This run uses the ASAP7 PDK with modified .lib files. The gates' delay, capacitance and power values were changed, so the results differ from those of the original ASAP7. The other PDK files (.lef, .gds, wire RC) are unchanged.

<file path="config.mk">
export PLATFORM = asap7
export DESIGN_NAME = add_accumulator
export DESIGN_NICKNAME = d
export VERILOG_FILES = /design/src/rtl/add_accumulator.sv
export SDC_FILE = /design/constraint.sdc
export NUM_CORES = 1
export LEC_CHECK = 0
export CAP_MARGIN = 20
export CORE_ASPECT_RATIO = 1.25
export CORE_MARGIN = 2
export CORE_UTILIZATION = 55
export CORNER = TC
export DETAILED_ROUTE_END_ITERATION = 6
export DONT_BUFFER_PORTS = 1
export PLACE_DENSITY_LB_ADDON = 0.15
export SETUP_SLACK_MARGIN = 40.0
export SYNTH_ARGS = -nofsm -noshare
export SYNTH_HDL_FRONTEND = slang
export SYNTH_SLANG_ARGS = --single-unit
export TC_NLDM_LIB_FILES = /design/modified/asap7sc7p5t_AO_RVT_TT_nldm_211120.lib /design/modified/asap7sc7p5t_INVBUF_RVT_TT_nldm_220122.lib /design/modified/asap7sc7p5t_OA_RVT_TT_nldm_211120.lib /design/modified/asap7sc7p5t_SIMPLE_RVT_TT_nldm_211120.lib /design/modified/asap7sc7p5t_SEQ_RVT_TT_nldm_220123.lib
</file>
<file path="constraint.sdc">
# times in ps, capacitances in fF
create_clock -name clk -period 3860 [get_ports clk]
set_clock_uncertainty 5 [all_clocks]
set_input_delay 772 -clock clk [delete_from_list [all_inputs] [get_ports clk]]
set_output_delay 772 -clock clk [all_outputs]
set_load 5 [all_outputs]
</file>
<file path="src/rtl/add_accumulator.sv">
// add_accumulator: sums valid/ready operand packets into a widened register and
// presents the sum, beat count and force-close flag on a valid/ready output.

module adder #(
  parameter int W = 8
) (
  input  logic [W-1:0] a_i,
  input  logic [W-1:0] b_i,
  input  logic         cin_i,
  output logic [W-1:0] sum_o,
  output logic         cout_o
);
  logic carry;

  always_comb begin
    sum_o = '0;
    carry = cin_i;
    for (int i = 0; i < W; i++) begin
      sum_o[i] = a_i[i] ^ b_i[i] ^ carry;
      carry    = (a_i[i] & b_i[i]) | (carry & (a_i[i] ^ b_i[i]));
    end
    cout_o = carry;
  end
endmodule

// state | meaning
// IDLE  | waiting for the first beat of a packet
// ACCUM | packet open, adding beats into acc
// DONE  | result held on the output until taken; input stalled
module add_accumulator #(
  parameter int N     = 32,
  parameter int CNT_W = 8
) (
  input  logic                 clk,
  input  logic                 rst_n,
  input  logic                 in_valid,
  output logic                 in_ready,
  input  logic [N-1:0]         in_data,
  input  logic                 in_last,
  output logic                 out_valid,
  input  logic                 out_ready,
  output logic [N+CNT_W-1:0]   out_sum,
  output logic [CNT_W-1:0]     out_count,
  output logic                 out_trunc
);
  localparam int ACC_W = N + CNT_W;
  localparam logic [CNT_W-1:0] CNT_MAX = {CNT_W{1'b1}};

  typedef enum logic [1:0] {S_IDLE, S_ACCUM, S_DONE} state_t;

  state_t             state_q, state_d;
  logic [ACC_W-1:0]   acc_q, sum_q;
  logic [CNT_W-1:0]   cnt_q, count_q;
  logic               trunc_q;

  logic               accept, close;
  logic [ACC_W-1:0]   add_a, add_b, add_sum;
  logic [CNT_W-1:0]   cnt_nxt;
  logic               adder_cout_unused;

  assign accept  = in_valid && in_ready;
  // The first beat of a packet adds onto zero rather than the stale acc.
  assign add_a   = (state_q == S_ACCUM) ? acc_q : '0;
  assign add_b   = {{CNT_W{1'b0}}, in_data};
  assign cnt_nxt = (state_q == S_ACCUM) ? cnt_q + 1'b1 : CNT_W'(1);
  assign close   = accept && (in_last || (cnt_nxt == CNT_MAX));

  adder #(.W(ACC_W)) u_adder (
    .a_i   (add_a),
    .b_i   (add_b),
    .cin_i (1'b0),
    .sum_o (add_sum),
    .cout_o(adder_cout_unused)
  );

  always_ff @(posedge clk or negedge rst_n) begin
    if (!rst_n) state_q <= S_IDLE;
    else        state_q <= state_d;
  end

  always_comb begin
    state_d = state_q;
    case (state_q)
      S_IDLE, S_ACCUM: if (accept) state_d = close ? S_DONE : S_ACCUM;
      S_DONE:          if (out_ready) state_d = S_IDLE;
      default:         state_d = S_IDLE;
    endcase
  end

  always_comb begin
    in_ready  = rst_n && (state_q != S_DONE);
    out_valid = (state_q == S_DONE);
  end

  always_ff @(posedge clk or negedge rst_n) begin
    if (!rst_n) begin
      acc_q   <= '0;
      cnt_q   <= '0;
      sum_q   <= '0;
      count_q <= '0;
      trunc_q <= 1'b0;
    end else begin
      if (accept) begin
        acc_q <= add_sum;
        cnt_q <= cnt_nxt;
      end
      if (close) begin
        sum_q   <= add_sum;
        count_q <= cnt_nxt;
        trunc_q <= !in_last;
      end
    end
  end

  assign out_sum   = sum_q;
  assign out_count = count_q;
  assign out_trunc = trunc_q;
endmodule
</file>
<file path="asap7_excerpts/config.mk">
# Some lines of asap7/config.mk
# A value set with ?= is a default, which the design's own settings replace.
export DONT_USE_CELLS          = *x1p*_ASAP7* *xp*_ASAP7*
export DONT_USE_CELLS          += SDF* ICG*
export IO_PLACER_H             ?= M4
export IO_PLACER_V             ?= M5
export MIN_ROUTING_LAYER       ?= M2
export MIN_CLK_ROUTING_LAYER   ?= M4
export MAX_ROUTING_LAYER       ?= M7
</file>
<file path="asap7_excerpts/tech.lef">
# Some lines of asap7/lef/asap7_tech_1x_201209.lef
LAYER M1
  TYPE ROUTING ;
  DIRECTION VERTICAL ;
  PITCH 0.036 ;
  WIDTH 0.018 ;
END M1
LAYER M2
  TYPE ROUTING ;
  DIRECTION HORIZONTAL ;
  WIDTH 0.018 ;
  PITCH 0.045 0.036 ;
END M2
LAYER M3
  TYPE ROUTING ;
  DIRECTION VERTICAL ;
  PITCH 0.036 ;
  WIDTH 0.018 ;
END M3
LAYER M4
  TYPE ROUTING ;
  DIRECTION HORIZONTAL ;
  PITCH 0.048 ;
  WIDTH 0.024 ;
END M4
LAYER M5
  TYPE ROUTING ;
  DIRECTION VERTICAL ;
  PITCH 0.048 ;
  WIDTH 0.024 ;
END M5
LAYER M6
  TYPE ROUTING ;
  DIRECTION HORIZONTAL ;
  PITCH 0.064 ;
  WIDTH 0.032 ;
END M6
LAYER M7
  TYPE ROUTING ;
  DIRECTION VERTICAL ;
  PITCH 0.064 ;
  WIDTH 0.032 ;
  TYPE ROUTING ;
  DIRECTION VERTICAL ;
END M7
# Some lines of asap7/lef/asap7sc7p5t_28_R_1x_220121a.lef
SITE asap7sc7p5t
  CLASS CORE ;
  SIZE 0.054 BY 0.270 ;
END asap7sc7p5t
</file>
<file path="asap7_excerpts/setRC.tcl">
# Some lines of asap7/setRC.tcl
# Resistance in kohm and capacitance in fF, per um of wire. Final timing uses extracted values instead.
set_layer_rc -layer M2 -resistance 4.62311E-02 -capacitance 1.84542E-01
set_layer_rc -layer M3 -resistance 3.63251E-02 -capacitance 1.53955E-01
set_layer_rc -layer M4 -resistance 2.03083E-02 -capacitance 1.89434E-01
set_layer_rc -layer M5 -resistance 1.93005E-02 -capacitance 1.71593E-01
set_layer_rc -layer M6 -resistance 1.18619E-02 -capacitance 1.76146E-01
set_layer_rc -layer M7 -resistance 1.25311E-02 -capacitance 1.47030E-01
set_wire_rc -signal -resistance 3.23151E-02 -capacitance 1.73323E-01
set_wire_rc -clock -resistance 5.13971E-02 -capacitance 1.44549E-01
</file>
<file path="asap7_excerpts/modified/cells.lib">
/* modified .lib (not the original values) */
/* An excerpt, not the whole library; the values are the modified ones that the flow read. Cells:
   for some kinds of gate, the type with the most total area after synthesis (run 1). Some cells of
   the worst setup path after synthesis (run 1) are included. Delay tables are given for some arcs
   of that path, cut to the rows and columns near its slews and loads. Where several tables fit an
   arc's edges, the slowest sets its delay; tables that set no delay on this path are left out. The
   other tables are samples, cut to their first index points. Units and nominal conditions, the same
   in each file, are given once. Other cells, attributes and tables are omitted. */
/* /design/modified/asap7sc7p5t_AO_RVT_TT_nldm_211120.lib (modified) */
library (asap7sc7p5t_AO_RVT_TT_nldm_211120) {
  delay_model : table_lookup;
  capacitive_load_unit (1,ff);
  leakage_power_unit : "1pW";
  time_unit : "1ps";
  voltage_unit : "1V";
  input_threshold_pct_fall : 50;
  input_threshold_pct_rise : 50;
  nom_voltage : 0.7;
  output_threshold_pct_fall : 50;
  output_threshold_pct_rise : 50;
  slew_lower_threshold_pct_fall : 10;
  slew_lower_threshold_pct_rise : 10;
  slew_upper_threshold_pct_fall : 90;
  slew_upper_threshold_pct_rise : 90;
  lu_table_template (delay_template_7x7_x1) {
    variable_1 : input_net_transition;
    variable_2 : total_output_net_capacitance;
  }
  power_lut_template (power_template_7x7_x1) {
    variable_1 : input_transition_time;
    variable_2 : total_output_net_capacitance;
  }
  cell (AO31x2_ASAP7_75t_R) {
    area : 0.23328;
    pin (Y) {
      direction : output;
      function : "(A1 * A2 * A3) + (B)";
      max_capacitance : 92.16;
      timing () {
        related_pin : "A3";
        timing_sense : positive_unate;
        timing_type : combinational;
        cell_fall (delay_template_7x7_x1) {
          index_1 ("5, 10");
          index_2 ("1.44, 2.88, 5.76");
          values ( \
            "19.8424, 22.8667, 28.0513", \
            "21.2399, 24.2624, 29.4464" \
          );
        }
      }
    }
    pin (A1) {
      direction : input;
      capacitance : 1.03003;
      rise_capacitance : 1.0188;
      fall_capacitance : 1.03003;
    }
    pin (A2) {
      direction : input;
      capacitance : 0.958774;
      rise_capacitance : 0.958774;
      fall_capacitance : 0.956961;
    }
    pin (A3) {
      direction : input;
      capacitance : 0.949205;
      rise_capacitance : 0.949205;
      fall_capacitance : 0.946563;
    }
    pin (B) {
      direction : input;
      capacitance : 0.847951;
      rise_capacitance : 0.847951;
      fall_capacitance : 0.846808;
    }
  }
  cell (AOI21x1_ASAP7_75t_R) {
    area : 0.11664;
    leakage_power () {
      value : 95.2193;
    }
    pin (Y) {
      direction : output;
      function : "(!A1 * !B) + (!A2 * !B)";
      max_capacitance : 23.04;
      internal_power () {
        related_pin : "B";
        when : "(!A1 * !A2)";
        rise_power (power_template_7x7_x1) {
          index_1 ("5, 10");
          index_2 ("0.36, 0.72");
          values ( \
            "0.154731, 0.157138", \
            "0.151226, 0.154221" \
          );
        }
      }
    }
    pin (A1) {
      direction : input;
      capacitance : 1.03464;
      rise_capacitance : 1.02191;
      fall_capacitance : 1.03464;
    }
    pin (A2) {
      direction : input;
      capacitance : 0.895859;
      rise_capacitance : 0.895859;
      fall_capacitance : 0.895092;
    }
    pin (B) {
      direction : input;
      capacitance : 1.05496;
      rise_capacitance : 1.05496;
      fall_capacitance : 1.05313;
    }
  }
}
/* /design/modified/asap7sc7p5t_INVBUF_RVT_TT_nldm_220122.lib (modified) */
library (asap7sc7p5t_INVBUF_RVT_TT_nldm_211120) {
  lu_table_template (delay_template_7x7_x1) {
    variable_1 : input_net_transition;
    variable_2 : total_output_net_capacitance;
  }
  cell (BUFx2_ASAP7_75t_R) {
    area : 0.0729;
    leakage_power () {
      value : 54.5704;
    }
    pin (Y) {
      direction : output;
      function : "A";
      max_capacitance : 92.16;
      timing () {
        related_pin : "A";
        timing_sense : positive_unate;
        timing_type : combinational;
        cell_rise (delay_template_7x7_x1) {
          index_1 ("5, 10");
          index_2 ("2.88, 5.76, 11.52");
          values ( \
            "20.2898, 26.2761, 37.7367", \
            "22.0011, 28.0971, 39.4895" \
          );
        }
      }
    }
    pin (A) {
      direction : input;
      capacitance : 0.512908;
      rise_capacitance : 0.512908;
      fall_capacitance : 0.512861;
    }
  }
  cell (INVx1_ASAP7_75t_R) {
    area : 0.04374;
    leakage_power () {
      value : 36.3227;
    }
    pin (Y) {
      direction : output;
      function : "!A";
      max_capacitance : 46.08;
      timing () {
        related_pin : "A";
        timing_sense : negative_unate;
        timing_type : combinational;
        cell_fall (delay_template_7x7_x1) {
          index_1 ("20, 40");
          index_2 ("0.72, 1.44, 2.88, 5.76");
          values ( \
            "11.3188, 14.9792, 20.6099, 31.0206", \
            "14.8613, 19.9613, 27.5332, 39.2549" \
          );
        }
      }
    }
    pin (A) {
      direction : input;
      capacitance : 0.564134;
      rise_capacitance : 0.564134;
      fall_capacitance : 0.563879;
    }
  }
}
/* /design/modified/asap7sc7p5t_OA_RVT_TT_nldm_211120.lib (modified) */
library (asap7sc7p5t_OA_RVT_TT_nldm_211120) {
  lu_table_template (delay_template_7x7_x1) {
    variable_1 : input_net_transition;
    variable_2 : total_output_net_capacitance;
  }
  cell (OA21x2_ASAP7_75t_R) {
    area : 0.10206;
    leakage_power () {
      value : 65.7941;
    }
    pin (Y) {
      direction : output;
      function : "(A1 * B) + (A2 * B)";
      max_capacitance : 92.16;
      timing () {
        related_pin : "A1";
        timing_sense : positive_unate;
        timing_type : combinational;
        cell_rise (delay_template_7x7_x1) {
          index_1 ("5, 10, 20");
          index_2 ("1.44, 2.88");
          values ( \
            "14.0934, 16.5575", \
            "15.1096, 17.572", \
            "17.3214, 19.7464" \
          );
        }
      }
    }
    pin (A1) {
      direction : input;
      capacitance : 0.465935;
      rise_capacitance : 0.459602;
      fall_capacitance : 0.465935;
    }
    pin (A2) {
      direction : input;
      capacitance : 0.491308;
      rise_capacitance : 0.490496;
      fall_capacitance : 0.491308;
    }
    pin (B) {
      direction : input;
      capacitance : 0.481029;
      rise_capacitance : 0.481029;
      fall_capacitance : 0.474693;
    }
  }
}
/* /design/modified/asap7sc7p5t_SIMPLE_RVT_TT_nldm_211120.lib (modified) */
library (asap7sc7p5t_SIMPLE_RVT_TT_nldm_211120) {
  lu_table_template (delay_template_7x7_x1) {
    variable_1 : input_net_transition;
    variable_2 : total_output_net_capacitance;
  }
  power_lut_template (power_template_7x7_x1) {
    variable_1 : input_transition_time;
    variable_2 : total_output_net_capacitance;
  }
  cell (AND3x1_ASAP7_75t_R) {
    area : 0.08748;
    leakage_power () {
      value : 58.4408;
    }
    pin (Y) {
      direction : output;
      function : "(A * B * C)";
      max_capacitance : 46.08;
      timing () {
        related_pin : "A";
        timing_sense : positive_unate;
        timing_type : combinational;
        cell_rise (delay_template_7x7_x1) {
          index_1 ("5, 10, 20");
          index_2 ("0.72, 1.44, 2.88");
          values ( \
            "17.7416, 20.8053, 26.0449", \
            "18.7912, 21.8932, 27.0726", \
            "21.1127, 24.1256, 29.356" \
          );
        }
      }
    }
    pin (A) {
      direction : input;
      capacitance : 0.477702;
      rise_capacitance : 0.477173;
      fall_capacitance : 0.477702;
    }
    pin (B) {
      direction : input;
      capacitance : 0.447942;
      rise_capacitance : 0.447942;
      fall_capacitance : 0.438292;
    }
    pin (C) {
      direction : input;
      capacitance : 0.447355;
      rise_capacitance : 0.447355;
      fall_capacitance : 0.436814;
    }
  }
  cell (FAx1_ASAP7_75t_R) {
    area : 0.20412;
    leakage_power () {
      value : 112.46;
    }
    pin (CON) {
      direction : output;
      function : "(!A * !B) + (!A * !CI) + (!B * !CI)";
      max_capacitance : 46.08;
      timing () {
        related_pin : "B";
        timing_sense : negative_unate;
        timing_type : combinational;
        when : "(A * !CI)";
        cell_fall (delay_template_7x7_x1) {
          index_1 ("20, 40, 80");
          index_2 ("1.44, 2.88");
          values ( \
            "27.2544, 36.5174", \
            "34.157, 43.5955", \
            "44.6815, 56.871" \
          );
        }
      }
      internal_power () {
        related_pin : "CI";
        when : "(!A * B)";
        rise_power (power_template_7x7_x1) {
          index_1 ("5, 10, 20");
          index_2 ("0.72, 1.44");
          values ( \
            "0.214872, 0.215707", \
            "0.213352, 0.214087", \
            "0.208714, 0.210942" \
          );
        }
      }
    }
    pin (SN) {
      direction : output;
      function : "(A * B * !CI) + (A * !B * CI) + (!A * B * CI) + (!A * !B * !CI)";
      max_capacitance : 46.08;
    }
    pin (A) {
      direction : input;
      capacitance : 1.84523;
      rise_capacitance : 1.84152;
      fall_capacitance : 1.84523;
    }
    pin (B) {
      direction : input;
      capacitance : 2.01668;
      rise_capacitance : 2.01582;
      fall_capacitance : 2.01668;
    }
    pin (CI) {
      direction : input;
      capacitance : 1.5094;
      rise_capacitance : 1.50722;
      fall_capacitance : 1.5094;
    }
  }
  cell (NAND2x1_ASAP7_75t_R) {
    area : 0.08748;
    leakage_power () {
      value : 62.9525;
    }
    pin (Y) {
      direction : output;
      function : "(!A) + (!B)";
      max_capacitance : 46.08;
      timing () {
        related_pin : "A";
        timing_sense : negative_unate;
        timing_type : combinational;
        cell_rise (delay_template_7x7_x1) {
          index_1 ("5, 10, 20");
          index_2 ("0.72, 1.44, 2.88");
          values ( \
            "8.30168, 10.673, 15.2982", \
            "9.674, 12.1232, 16.733", \
            "12.6006, 15.0036, 19.6705" \
          );
        }
      }
    }
    pin (A) {
      direction : input;
      capacitance : 0.910968;
      rise_capacitance : 0.910968;
      fall_capacitance : 0.877653;
    }
    pin (B) {
      direction : input;
      capacitance : 0.911105;
      rise_capacitance : 0.909736;
      fall_capacitance : 0.911105;
    }
  }
  cell (NOR2x1_ASAP7_75t_R) {
    area : 0.08748;
    leakage_power () {
      value : 30.3632;
    }
    pin (Y) {
      direction : output;
      function : "(!A * !B)";
      max_capacitance : 46.08;
      timing () {
        related_pin : "A";
        timing_sense : negative_unate;
        timing_type : combinational;
        cell_fall (delay_template_7x7_x1) {
          index_1 ("20, 40");
          index_2 ("1.44, 2.88, 5.76");
          values ( \
            "18.2337, 23.6399, 34.0366", \
            "24.4088, 31.1522, 41.9409" \
          );
        }
      }
    }
    pin (A) {
      direction : input;
      capacitance : 0.851156;
      rise_capacitance : 0.819182;
      fall_capacitance : 0.851156;
    }
    pin (B) {
      direction : input;
      capacitance : 0.864603;
      rise_capacitance : 0.864603;
      fall_capacitance : 0.862503;
    }
  }
  cell (OR3x1_ASAP7_75t_R) {
    area : 0.08748;
    leakage_power () {
      value : 69.1505;
    }
    pin (Y) {
      direction : output;
      function : "(A) + (B) + (C)";
      max_capacitance : 46.08;
    }
    pin (A) {
      direction : input;
      capacitance : 0.473207;
      rise_capacitance : 0.473207;
      fall_capacitance : 0.47153;
    }
    pin (B) {
      direction : input;
      capacitance : 0.44245;
      rise_capacitance : 0.433394;
      fall_capacitance : 0.44245;
    }
    pin (C) {
      direction : input;
      capacitance : 0.442678;
      rise_capacitance : 0.432778;
      fall_capacitance : 0.442678;
    }
  }
  cell (OR5x1_ASAP7_75t_R) {
    area : 0.11664;
    pin (Y) {
      direction : output;
      function : "(A) + (B) + (C) + (D) + (E)";
      max_capacitance : 46.08;
      timing () {
        related_pin : "D";
        timing_sense : positive_unate;
        timing_type : combinational;
        cell_rise (delay_template_7x7_x1) {
          index_1 ("10, 20, 40, 80");
          index_2 ("0.72, 1.44");
          values ( \
            "17.5932, 20.4575", \
            "20.64, 23.4755", \
            "25.8478, 28.6929", \
            "33.01, 35.9248" \
          );
        }
      }
    }
    pin (A) {
      direction : input;
      capacitance : 0.413329;
      rise_capacitance : 0.413329;
      fall_capacitance : 0.412238;
    }
    pin (B) {
      direction : input;
      capacitance : 0.375734;
      rise_capacitance : 0.366525;
      fall_capacitance : 0.375734;
    }
    pin (C) {
      direction : input;
      capacitance : 0.374405;
      rise_capacitance : 0.364932;
      fall_capacitance : 0.374405;
    }
    pin (D) {
      direction : input;
      capacitance : 0.374909;
      rise_capacitance : 0.365633;
      fall_capacitance : 0.374909;
    }
    pin (E) {
      direction : input;
      capacitance : 0.404755;
      rise_capacitance : 0.394807;
      fall_capacitance : 0.404755;
    }
  }
  cell (TIEHIx1_ASAP7_75t_R) {
    area : 0.04374;
    leakage_power () {
      value : 0.455953;
    }
    pin (H) {
      direction : output;
      function : "1";
    }
  }
  cell (XNOR2x2_ASAP7_75t_R) {
    area : 0.16038;
    leakage_power () {
      value : 94.6148;
    }
    pin (Y) {
      direction : output;
      function : "(A * B) + (!A * !B)";
      max_capacitance : 92.16;
      timing () {
        related_pin : "B";
        timing_sense : negative_unate;
        timing_type : combinational;
        when : "!A";
        cell_fall (delay_template_7x7_x1) {
          index_1 ("10, 20");
          index_2 ("1.44, 2.88");
          values ( \
            "29.5589, 32.5639", \
            "31.7377, 34.7629" \
          );
        }
      }
    }
    pin (A) {
      direction : input;
      capacitance : 0.933749;
      rise_capacitance : 0.929657;
      fall_capacitance : 0.933749;
    }
    pin (B) {
      direction : input;
      capacitance : 0.902734;
      rise_capacitance : 0.902734;
      fall_capacitance : 0.802339;
    }
  }
}
/* /design/modified/asap7sc7p5t_SEQ_RVT_TT_nldm_220123.lib (modified) */
library (asap7sc7p5t_SEQ_RVT_TT_nldm_220123) {
  lu_table_template (delay_template_7x7) {
    variable_1 : input_net_transition;
    variable_2 : total_output_net_capacitance;
  }
  power_lut_template (passive_power_template_7x1) {
    variable_1 : input_transition_time;
  }
  cell (DFFASRHQNx1_ASAP7_75t_R) {
    area : 0.37908;
    leakage_power () {
      value : 190.446;
    }
    pin (QN) {
      direction : output;
      function : "IQN";
      max_capacitance : 46.08;
      timing () {
        related_pin : "CLK";
        timing_sense : non_unate;
        timing_type : rising_edge;
        cell_rise (delay_template_7x7) {
          index_1 ("5, 10");
          index_2 ("0.72, 1.44");
          values ( \
            "34.3616, 37.8366", \
            "35.5172, 38.9911" \
          );
        }
      }
    }
    pin (CLK) {
      direction : input;
      capacitance : 0.370319;
      rise_capacitance : 0.370319;
      fall_capacitance : 0.368877;
      internal_power () {
        when : "(!D * !RESETN * !SETN * !QN)";
        rise_power (passive_power_template_7x1) {
          index_1 ("5, 10, 20");
          values ( \
            "0.19225, 0.190158, 0.186644" \
          );
        }
      }
    }
    pin (D) {
      direction : input;
      capacitance : 0.449343;
      rise_capacitance : 0.449343;
      fall_capacitance : 0.447004;
    }
    pin (RESETN) {
      direction : input;
      capacitance : 0.591832;
      rise_capacitance : 0.591832;
      fall_capacitance : 0.589859;
    }
    pin (SETN) {
      direction : input;
      capacitance : 0.86356;
      rise_capacitance : 0.861792;
      fall_capacitance : 0.86356;
    }
    ff (IQN,IQNN) {
      clear : "!SETN";
      clocked_on : "CLK";
      next_state : "!D";
      preset : "!RESETN";
    }
  }
}
</file>
# results with the modified .lib
# Use of the excerpt's cells after synthesis (run 1)
# lib_cell count total_area_um2
set synth_cells_by_type {}
lappend synth_cells_by_type {DFFASRHQNx1 99 37.529}
lappend synth_cells_by_type {AOI21x1 66 7.698}
lappend synth_cells_by_type {FAx1 31 6.328}
lappend synth_cells_by_type {AND3x1 45 3.937}
lappend synth_cells_by_type {INVx1 90 3.937}
lappend synth_cells_by_type {NOR2x1 41 3.587}
lappend synth_cells_by_type {OA21x2 18 1.837}
lappend synth_cells_by_type {BUFx2 22 1.604}
lappend synth_cells_by_type {OR3x1 13 1.137}
lappend synth_cells_by_type {NAND2x1 9 0.787}
lappend synth_cells_by_type {XNOR2x2 4 0.642}
lappend synth_cells_by_type {AO31x2 1 0.233}
lappend synth_cells_by_type {OR5x1 2 0.233}
lappend synth_cells_by_type {TIEHIx1 1 0.044}
lappend synth_cells_by_type {{other types (20)} 107 11.095}
lappend synth_cells_by_type {{all cells} 549 80.627}

# Slew, load and delay along the worst setup path after synthesis (run 1)
# OpenSTA, ideal clock, no wires.
dict set report synth_launch {
  kind {input-to-reg}
  input_arrival_ps 772.0
}
# lib_cell pins edges input_transition_ps output_load_fF cell_delay_ps
set synth_arcs {}
lappend synth_arcs {INVx1 {A to Y} {fall to rise} 0.0 2.78 15.0}
lappend synth_arcs {NOR2x1 {A to Y} {rise to fall} 29.5 3.07 27.9}
lappend synth_arcs {FAx1 {B to CON} {fall to rise} 32.6 0.56 30.6}
lappend synth_arcs {INVx1 {A to Y} {rise to fall} 38.6 1.51 20.0}
lappend synth_arcs {FAx1 {CI to CON} {fall to rise} 21.8 0.56 24.6}
lappend synth_arcs {INVx1 {A to Y} {rise to fall} 37.3 1.51 19.7}
lappend synth_arcs {FAx1 {CI to CON} {fall to rise} 21.5 0.56 24.5}
lappend synth_arcs {INVx1 {A to Y} {rise to fall} 37.2 1.51 19.6}
lappend synth_arcs {FAx1 {CI to CON} {fall to rise} 21.4 0.56 24.5}
lappend synth_arcs {INVx1 {A to Y} {rise to fall} 37.2 1.51 19.6}
lappend synth_arcs {FAx1 {CI to CON} {fall to rise} 21.4 0.56 24.5}
lappend synth_arcs {INVx1 {A to Y} {rise to fall} 37.2 1.51 19.6}
lappend synth_arcs {{[44 not listed]} -- -- -- -- --}
lappend synth_arcs {FAx1 {B to CON} {fall to rise} 24.9 0.56 27.9}
lappend synth_arcs {INVx1 {A to Y} {rise to fall} 37.7 2.02 22.3}
lappend synth_arcs {FAx1 {B to CON} {fall to rise} 24.9 0.56 27.9}
lappend synth_arcs {INVx1 {A to Y} {rise to fall} 37.7 2.02 22.3}
lappend synth_arcs {FAx1 {B to CON} {fall to rise} 24.9 2.02 40.9}
lappend synth_arcs {FAx1 {B to CON} {rise to fall} 61.0 2.51 47.8}
lappend synth_arcs {INVx1 {A to Y} {fall to rise} 57.4 1.73 28.8}
lappend synth_arcs {OR5x1 {D to Y} {rise to rise} 33.3 0.51 23.3}
lappend synth_arcs {BUFx2 {A to Y} {rise to rise} 8.6 5.60 27.2}
lappend synth_arcs {OR4x1 {C to Y} {rise to rise} 27.9 2.23 23.7}
lappend synth_arcs {XNOR2x2 {B to Y} {rise to fall} 19.8 0.95 30.6}
lappend synth_arcs {AO31x2 {A3 to Y} {fall to fall} 8.6 0.45 18.8}
dict set report synth_capture {
  arrival_ps 2424.7
  t_required_ps 3849.9
  setup_slack_ps 1425.2
}

# results with the modified .lib
==> results.py, run 1 <==
metrics = {
    "placement": {
        "dpl_worst_slack_ps": 1284,
        "hpwl_um": 1066,
        "io_buffers": 0,
        "dp.cells": 713,
        "gp_congestion": 0.5617,
    },
    "synth": {
        "synth_comb_area_leader": "simple AND/OR/NAND/NOR gates",
        "synth_seq_area_share_pct": 46.55,
        "syn_avg_cell_area_um2": 0.1469,
        "synth_simple_gate_area_share_pct": 18.21,
        "yosys-top-cells-area": "DFFASRHQNx1 (47%), AOI21x1 (9.5%), FAx1 (7.8%)",
        "synth_xor_area_share_pct": 1.193,
        "yosysWarnings": 1,
        "syn_inst": 549,
        "async_reset_ff_share_pct": 100.0,
        "synth_cell_types": 34,
        "synth-adder-area-share_pct": 7.848,
        "synth_top_area_cell": "DFFASRHQNx1",
        "synth_top_area_share_pct": 46.55,
        "synth-compound-area-share_pct": 17.22,
        "synth-seq-cells": 99,
        "synth-main-ff-cell": "DFFASRHQNx1",
        "synth_area_um2": 80.63,
    },
    "setup_path": {
        "cp_max_fo": 9,
        "cp-start-kind": "input pin",
        "endpoint": "out_sum[39]",
        "critical_path_class": "input pin to flop",
        "r2r_slack_ps": 1896,
        "slowest_delay_ps": 55,
        "timing.rr.start": "state_q[0]",
        "cpMaxStageDelayCell": "FAx1",
        "worst_ep_required_time_ps": 3913,
        "worst_r2r_path_depth": 68,
        "endpoint_kind": "flop",
        "worstSetupStartpoint": "in_data[0]",
        "r2r-end": "out_sum[39]",
        "critPathArrivalTime_ps": 2556,
    },
    "cts": {
        "cts.repair.resized": 0,
        "cts_hold_buffers": 0,
        "cts_setup_buffers": 0,
        "cts_buffers": 9,
        "clk_pin_slew_ps": 25,
        "clk_path_buf_depth": 2,
        "clkLatencyLatePin_ps": 65,
        "cts_num_sinks": 99,
        "h-tree-depth": 3,
        "cts_tree": "built",
        "clock-root-buffer": "BUFx4",
    },
    "sta": {
        "min_period_ps": 2503,
        "hold_violations": 0,
        "rsz0062_at_grt": "no",
        "min_period_over_period_pct": 64.84,
        "tns_ps": 0,
        "tightest_slew_ps": 195.0,
        "setup_viol": 0,
        "fmax_mhz": 399.5,
        "slew_violations": 0,
        "worst_slack_ps": 1357,
        "slew_headroom_pct": 39.06,
    },
    "power_and_ir_drop": {
        "p_per_area_mw_per_mm2": 1218,
        "vdd_ir_drop_max_mv": 0.4835,
        "leakagePower_nw": 31.13,
        "total_power_mw": 0.1053,
    },
    "routing": {
        "drtIter0Drc": 125,
        "firstDrtPassIters": 3,
        "drt-total-wl_um": 1550,
        "vias": 4931,
        "wl_per_cell_um": 2.126,
        "ant_nets": 0,
        "drc": 0,
        "vias_per_cell": 6.764,
    },
    "hold_path": {
        "hold_class": "flop to flop",
    },
    "layout": {
        "antenna_cells": 0,
        "final_nets": 694,
        "fin_util_pct": 60.76,
        "area_delta_synth_final_pct": 7.143,
        "stdcell_count": 729,
        "drive_gt1_share_pct": 14.90,
    },
    "global_routing": {
        "grt_pass1_vias": 4686,
        "grt_pass1_wl_um": 2473,
        "overflow": 0,
        "grtUsageTotal_pct": 7.275,
        "grt_max_degree": 102,
    },
    "run": {
        "max_cap_viol_count": 0,
    },
    "floorplanning": {
        "rows": 49,
        "die_h_um": 17.54,
        "core_um2": 142.2,
        "ios": 88,
        "dieArea_um2": 260.0,
        "start_util_pct": 56.71,
        "die_w_um": 14.83,
    },
    "run_status": {
        "outcome": "finished clean",
    },
}
[layout make-up]
class | instances | area, µm²
clock buffer | 12 | 1.341
clock inverter | 4 | 0.2770
fill | 766 | 55.78
inverter | 90 | 3.937
multi-input combinational | 324 | 35.85
sequential | 99 | 37.53
tap | 98 | 2.858
tie | 99 | 4.330
timing repair buffer | 3 | 0.2624
[layer usage]
metal	global-route usage [%]	wire length, µm	vias up
M4	2.143	138	66
M7	0	0	-
M2	15.85	543	2838
M6	0	0	0
M1	-	-	1732
M5	2.836	87	0
M3	14.74	780	295
[cell families after synthesis]
kind of cell | Yosys count
DFF | 99
adders and majority gates | 31
and+or+nand+nor | 162
other | 1
AOI/OAI and AO/OA | 125
buffers and inverters | 125
xor gates and xnor gates | 6
[per-stage QoR]
stage          cell area (µm²)  hold WS, ps
3_5_place_dp             84.77        31.59
5_1_grt                  86.39        31.99
2_1_floorplan            84.91        29.47
3_3_place_gp             84.77        30.21
6_report                 86.39        30.79
4_1_cts                  86.39        30.92
[report_power, final]
part / leakage, nW / internal, mW / switching, mW
combinational: 18.7 / 0.0173 / 0.0351
sequential: 11.6 / 0.0324 / 0.00783
clock: 0.848 / 0.00398 / 0.00862
[placed cells by master (no fill, tap or decap)]
master	instances
NOR3x1	1
NAND2x2	1
OR5x2	1
BUFx3	3
NOR2x1	41
OR4x1	3
AOI21x1	66
NAND3x1	1
OA21x2	18
XOR2x2	2
BUFx8	2
OR2x2	5
AND2x4	1
INVx1	90
BUFx2	1
XNOR2x2	4
NAND2x1	9
OA211x2	2
DFFASRHQNx1	99
INVx3	3
AO32x1	3
OA22x2	1
OR3x1	13
AO31x2	1
OAI21x1	10
BUFx4	9
AND3x2	3
AOI22x1	1
OR5x1	2
OAI22x1	1
OR2x4	2
AO21x1	22
FAx1	31
TIEHIx1	99
AND3x1	45
INVx2	1
AND2x2	34
[synth_stat cells, drive strengths merged, types with 2 or more instances]
cell       instances
AO21              22
FA                31
INV               90
NOR2              41
BUF               35
NAND2             10
XNOR2              4
OA211              2
AND2              35
OAI21             10
OR2                7
AO32               3
OA21              18
OR5                3
OR3               13
AOI21             66
AND3              48
OR4                3
DFFASRHQN         99
XOR2               2
[registers in the layout (all words and copies together) (netlist names)]
signal     count
out_trunc      1
state_q        2
out_sum       40
acc_q         40
cnt_q          8
out_count      8
[worst min path at each step]
stage	start	endpoint	slack, ps	cells after the start
floorplan	acc_q[39]	acc_q[39]	29	1
global placement	acc_q[39]	acc_q[39]	30	1
detailed placement	acc_q[39]	acc_q[39]	32	1
CTS	acc_q[39]	acc_q[39]	31	1
global route	acc_q[39]	acc_q[39]	32	1
finish	acc_q[39]	acc_q[39]	31	1
[critical path: cells and delay by family]
| kind | cells | cell delay [ps] |
|---|---|---|
| buffers and inverters | 31 | 709 |
| and+or+nand+nor | 3 | 106 |
| adders and majority gates | 31 | 911 |
| AOI/OAI and AO/OA | 1 | 19 |
| xor gates and xnor gates | 1 | 31 |
(Power assumes the default switching activity.)
==> run 2, diff against run 1 <==
clock period = 2170 ps   (was 3860 ps; I/O delays follow)
# results with the modified .lib
==> run 2 against run 1 <==
Worst setup slack worse by 1300 ps. Sequential share of layout area decreased by 0.46 points. Register-to-register slack got worse by 1600 ps. Global-route usage grew 0.082 points. Core utilization up 0.66 points. Sequential power is 78% higher. Via count up 1.7%. Non-clock buffer count grew 8. Largest cell class unchanged. Highest routed layer unchanged.
==> results.py, run 2 (synthesized netlist as in run 1, its figures left out) <==
metrics = {
    "floorplanning": {
        "rows": 49,
        "die_w_um": 14.83,
        "core_um2": 142.2,
        "die_h_um": 17.54,
        "dieArea_um2": 260.0,
        "start_util_pct": 56.71,
        "ios": 88,
    },
    "hold_path": {
        "holdPathStages": 1,
        "min_to": "acc_q[39]",
        "min_from": "acc_q[39]",
        "hold_class": "flop to flop",
    },
    "setup_path": {
        "worst_r2r_path_depth": 68,
        "path_common_cell": "FAx1",
        "timing.rr.start": "state_q[1]",
        "r2r_slack_ps": 345,
        "critical_path_class": "input pin to flop",
        "cp_max_fo": 5,
        "r2r-end": "out_sum[39]",
        "slowest_delay_ps": 38,
        "cpMaxStageDelayCell": "FAx1",
        "cp-start-kind": "input pin",
        "endpoint_kind": "flop",
        "worst_ep_required_time_ps": 2215,
        "critPathArrivalTime_ps": 2118,
    },
    "cts": {
        "cts_tree": "built",
        "clkLatencyLatePin_ps": 63,
        "cts_hold_buffers": 0,
        "h-tree-depth": 3,
        "cts_buffers": 9,
        "clk_pin_slew_ps": 26,
        "cts_num_sinks": 99,
        "clock-root-buffer": "BUFx4",
        "clk_path_buf_depth": 2,
    },
    "routing": {
        "vias_per_cell": 6.806,
        "firstDrtPassIters": 3,
        "wl_per_cell_um": 2.109,
        "drc": 0,
        "drt-total-wl_um": 1554,
        "ant_nets": 0,
        "drtIter0Drc": 193,
        "vias": 5016,
    },
    "layout": {
        "area_delta_synth_final_pct": 8.301,
        "multi_input_area_um2": 35.97,
        "antenna_cells": 0,
        "fin_util_pct": 61.42,
        "drive_gt1_share_pct": 16.43,
        "fill_cells": 760,
        "seq_area_um2": 37.53,
        "final_cell_mix": "DFFASRHQNx1 (99), TIEHIx1 (99), INVx1 (89)",
        "final_nets": 702,
    },
    "sta": {
        "slew_headroom_pct": 37.76,
        "min_period_ps": 2074,
        "fmax_mhz": 482.2,
        "slew_violations": 0,
        "rsz0062_at_grt": "yes",
        "min_period_over_period_pct": 95.56,
        "tightest_slew_ps": 199.2,
        "hold_violations": 0,
        "holdWs_ps": 30.54,
        "setup_viol": 0,
    },
    "placement": {
        "io_buffers": 0,
        "gp_congestion": 0.5680,
        "hpwl_um": 1069,
    },
    "global_routing": {
        "grt_pass1_wl_um": 2505,
        "overflow": 0,
        "grt_max_degree": 102,
        "grt_pass1_vias": 4735,
        "grtUsageTotal_pct": 7.357,
    },
    "power_and_ir_drop": {
        "total_power_mw": 0.1890,
        "vdd_ir_drop_max_mv": 0.9200,
        "leakagePower_nw": 31.89,
        "p_per_area_mw_per_mm2": 2165,
    },
    "run_status": {
        "outcome": "finished clean",
    },
    "run": {
        "max_cap_viol_count": 0,
    },
}
run 2: power by group:
part	switching (mW)	leakage [nW]	internal (mW)	total, mW
registers	0.0139	11.6	0.0575	0.0715
logic	0.0631	19.4	0.0315	0.0946
clock network	0.0159	0.907	0.00701	0.0229
total	0.0929	31.9	0.0961	0.189
run 2: worst max path at each step:
stage | from | endpoint | slack (ps) | cells past startpoint
2_1_floorplan | in_data[0] | out_sum[39] | 73 | 68
3_3_place_gp | in_data[0] | out_sum[34] | 5 | 68
3_5_place_dp | in_data[0] | out_sum[34] | -13 | 68
4_1_cts | in_data[0] | out_sum[34] | 45 | 68
5_1_grt | in_data[0] | out_sum[34] | -15 | 68
6_report | in_data[0] | acc_q[37] | 96 | 68
run 2: metrics by stage:
| stage | std cells | cell area (µm²) | worst slack, ps | setup TNS, ps |
|---|---|---|---|---|
| 3_3_place_gp | 719 | 85.29 | 5.206 | 0 |
| 6_report | 737 | 87.32 | 96.34 | 0 |
| 3_5_place_dp | 719 | 85.29 | -13.01 | -86.94 |
| 4_1_cts | 735 | 86.93 | 45.05 | 0 |
| 2_1_floorplan | 647 | 84.91 | 73.17 | 0 |
| 5_1_grt | 737 | 87.32 | -14.80 | -106.9 |
run 2: timing repair:
| item | 4_1_cts | 5_1_grt |
|---|---|---|
| setup buffers | 0 | 2 |
| resized for setup | 0 | 9 |
| endpoints found under the setup margin | 0 | 18 |
run 2: per-layer routing:
layer	track usage, %	up-vias	wire length, µm
M1	-	1748	-
M2	16.35	2888	549
M3	14.76	310	780
M4	2.232	70	139
M5	2.636	0	85
M6	0	0	0
M7	0	-	0
run 2: critical path, delay by kind of cell:
| family | cells | cell delay (ps) |
|---|---|---|
| compound gates | 2 | 32 |
| buf+inv | 32 | 721 |
| fa+ha+maj | 31 | 873 |
| simple gates | 3 | 51 |
run 2: area by class of cell:
type                       instances  area share [%]
sequential                        99           42.98
multi-input combinational        324           41.19
tie                               99           4.959
inverter                          90           4.625
tap                               98           3.273
clock buffer                      10           1.419
timing repair buffer              11           1.102
clock inverter                     6          0.4508
==> run 3, diff against run 2 <==
SYNTH_HIERARCHICAL = 1   (was default)
SYNTH_MINIMUM_KEEP_SIZE = 0   (was default)
# results with the modified .lib
==> run 3 against run 2 <==
The flow now finishes with violations (setup timing). Fmax down 12%. Worst setup slack worse by 280 ps. Global-route usage is 0.33 points lower. Core utilization grew 0.58 points. Sequential power down 13%. First-iteration DRC count decreased by 28%. Cell count is 4.6% higher. Total power is 12% lower. Flip-flop and latch count stayed put.
==> results.py, run 3 <==
metrics = {
    "layout": {
        "fin_util_pct": 62.00,
        "fill_cells": 798,
        "area_delta_synth_final_pct": 8.609,
        "seq_area_um2": 37.53,
        "antenna_cells": 0,
        "multi_input_area_um2": 33.46,
        "drive_gt1_share_pct": 26.89,
        "final_nets": 745,
        "final_cell_mix": "DFFASRHQNx1 (99), TIEHIx1 (99), AO21x1 (82), INVx3 (82), NOR2x1 (81)",
        "fin_area_um2": 89.03,
    },
    "routing": {
        "drc": 0,
        "ant_nets": 0,
        "firstDrtPassIters": 4,
        "vias": 4907,
        "vias_per_cell": 6.364,
        "wl_per_cell_um": 1.927,
        "drtIter0Drc": 138,
        "drt-total-wl_um": 1486,
    },
    "setup_path": {
        "endpoint": "out_sum[39]",
        "worstSetupStartpoint": "in_data[0]",
        "slowest_delay_ps": 43,
        "critPathArrivalTime_ps": 2396,
        "worst_ep_required_time_ps": 2214,
        "critical_path_class": "input pin to flop",
        "worst_r2r_path_depth": 86,
        "r2r_slack_ps": 60,
        "cp_max_fo": 2,
        "timing.rr.start": "state_q[0]",
        "cpMaxStageDelayCell": "FAx1",
        "r2r-end": "out_sum[39]",
        "cp-start-kind": "input pin",
        "endpoint_kind": "flop",
    },
    "floorplanning": {
        "core_um2": 143.6,
        "die_h_um": 17.65,
        "die_w_um": 14.92,
        "ios": 88,
        "rows": 49,
        "start_util_pct": 57.08,
        "dieArea_um2": 263.3,
    },
    "sta": {
        "min_period_over_period_pct": 108.4,
        "setup_viol": 9,
        "slew_headroom_pct": 26.93,
        "worst_slack_ps": -182.2,
        "holdWs_ps": 34.17,
        "slew_violations": 0,
        "fmax_mhz": 425.1,
        "hold_violations": 0,
        "tightest_slew_ps": 233.8,
        "rsz0062_at_grt": "yes",
        "min_period_ps": 2352,
    },
    "global_routing": {
        "overflow": 0,
        "grt_pass1_vias": 4755,
        "grt_pass1_wl_um": 2408,
        "grtUsageTotal_pct": 7.030,
        "grt_max_degree": 103,
    },
    "power_and_ir_drop": {
        "intPower_mw": 0.08512,
        "p_seq_share_pct": 37.7,
        "switching_share_pct": 48.57,
        "pwr-share-clk_pct": 13.1,
        "vdd_ir_drop_max_mv": 0.7350,
        "comb_power_share_pct": 49.3,
        "leakagePower_nw": 32.85,
        "total_power_mw": 0.1656,
        "p_sw_mw": 0.08041,
        "p_per_area_mw_per_mm2": 1860,
    },
    "placement": {
        "io_buffers": 0,
        "dpl-instance-area_um2": 87.51,
        "gp_congestion": 0.5536,
        "hpwl_um": 1030,
    },
    "cts": {
        "clock-root-buffer": "BUFx4",
        "cts_num_sinks": 99,
        "clkLatencyLatePin_ps": 63,
        "cts_hold_buffers": 0,
        "cts_buffers": 9,
        "h-tree-depth": 3,
        "clk_pin_slew_ps": 23,
        "clk_path_buf_depth": 2,
        "cts_tree": "built",
        "cts_setup_buffers": 0,
    },
    "synth": {
        "yosysWarnings": 33,
        "syn_avg_cell_area_um2": 0.1423,
        "synth_area_um2": 81.97,
        "syn_inst": 576,
    },
    "run_status": {
        "failed_checks": "setup timing",
        "outcome": "finished with violations",
    },
    "hold_path": {
        "hold_class": "flop to flop",
    },
    "run": {
        "max_cap_viol_count": 0,
    },
}
run 3: metrics by stage:
stage | instances | setup TNS, ps | worst slack (ps)
floorplan | 682 | -682.2 | -158.2
global placement | 754 | -1368 | -232.3
detailed placement | 755 | -1612 | -251.5
CTS | 771 | -1007 | -194.5
global route | 771 | -1715 | -270.5
finish | 771 | -895.5 | -182.2
run 3: how the worst min path moves through the flow:
| stage | from | to | slack, ps | cells past startpoint |
|---|---|---|---|---|
| detailed placement | out_count[7] | out_count[7] | 35 | 1 |
| finish | out_count[7] | out_count[7] | 34 | 1 |
| floorplan | out_count[7] | out_count[7] | 34 | 1 |
| global route | out_count[7] | out_count[7] | 37 | 1 |
| global placement | out_count[0] | out_count[0] | 35 | 1 |
| CTS | out_count[7] | out_count[7] | 35 | 1 |
run 3: metal layers:
layer,track usage [%],vias up,wire length (µm)
M2,14.81,2809,518
M7,0,-,0
M3,14.50,305,744
M1,-,1734,-
M6,0,0,0
M5,2.164,0,68
M4,2.861,59,155
run 3: cell type report:
class	instances	area share [%]
sequential	99	42.16
multi-input combinational	306	37.59
inverter	139	9.417
tie	108	5.306
tap	98	3.210
clock buffer	12	1.392
timing repair buffer	5	0.6223
clock inverter	4	0.3112
run 3: repair_timing:
| action | 4_1_cts | 5_1_grt |
|---|---|---|
| gates resized for setup | 0 | 0 |
| endpoints found under the setup margin | 11 | 14 |
| pin swaps | 0 | 0 |
| gates cloned | 0 | 0 |
run 3: critical path, delay by kind of cell:
| family | cells | cell delay, ps |
|---|---|---|
| adder cells (fa/ha/maj) | 40 | 1331 |
| buffers and inverters | 41 | 593 |
| AO/OA/AOI/OAI | 2 | 27 |
run 3: power groups by stage:
stage / clock [mW] / sequential (mW) / combinational (mW)
final: 0.0216 / 0.0624 / 0.0816
after floorplan: 0 / 0.0621 / 0.0751
after CTS: 0.0220 / 0.0625 / 0.0824
after detailed placement: 0 / 0.0634 / 0.0818
after global routing: 0.0238 / 0.0635 / 0.0863
after global placement: 0 / 0.0631 / 0.0806
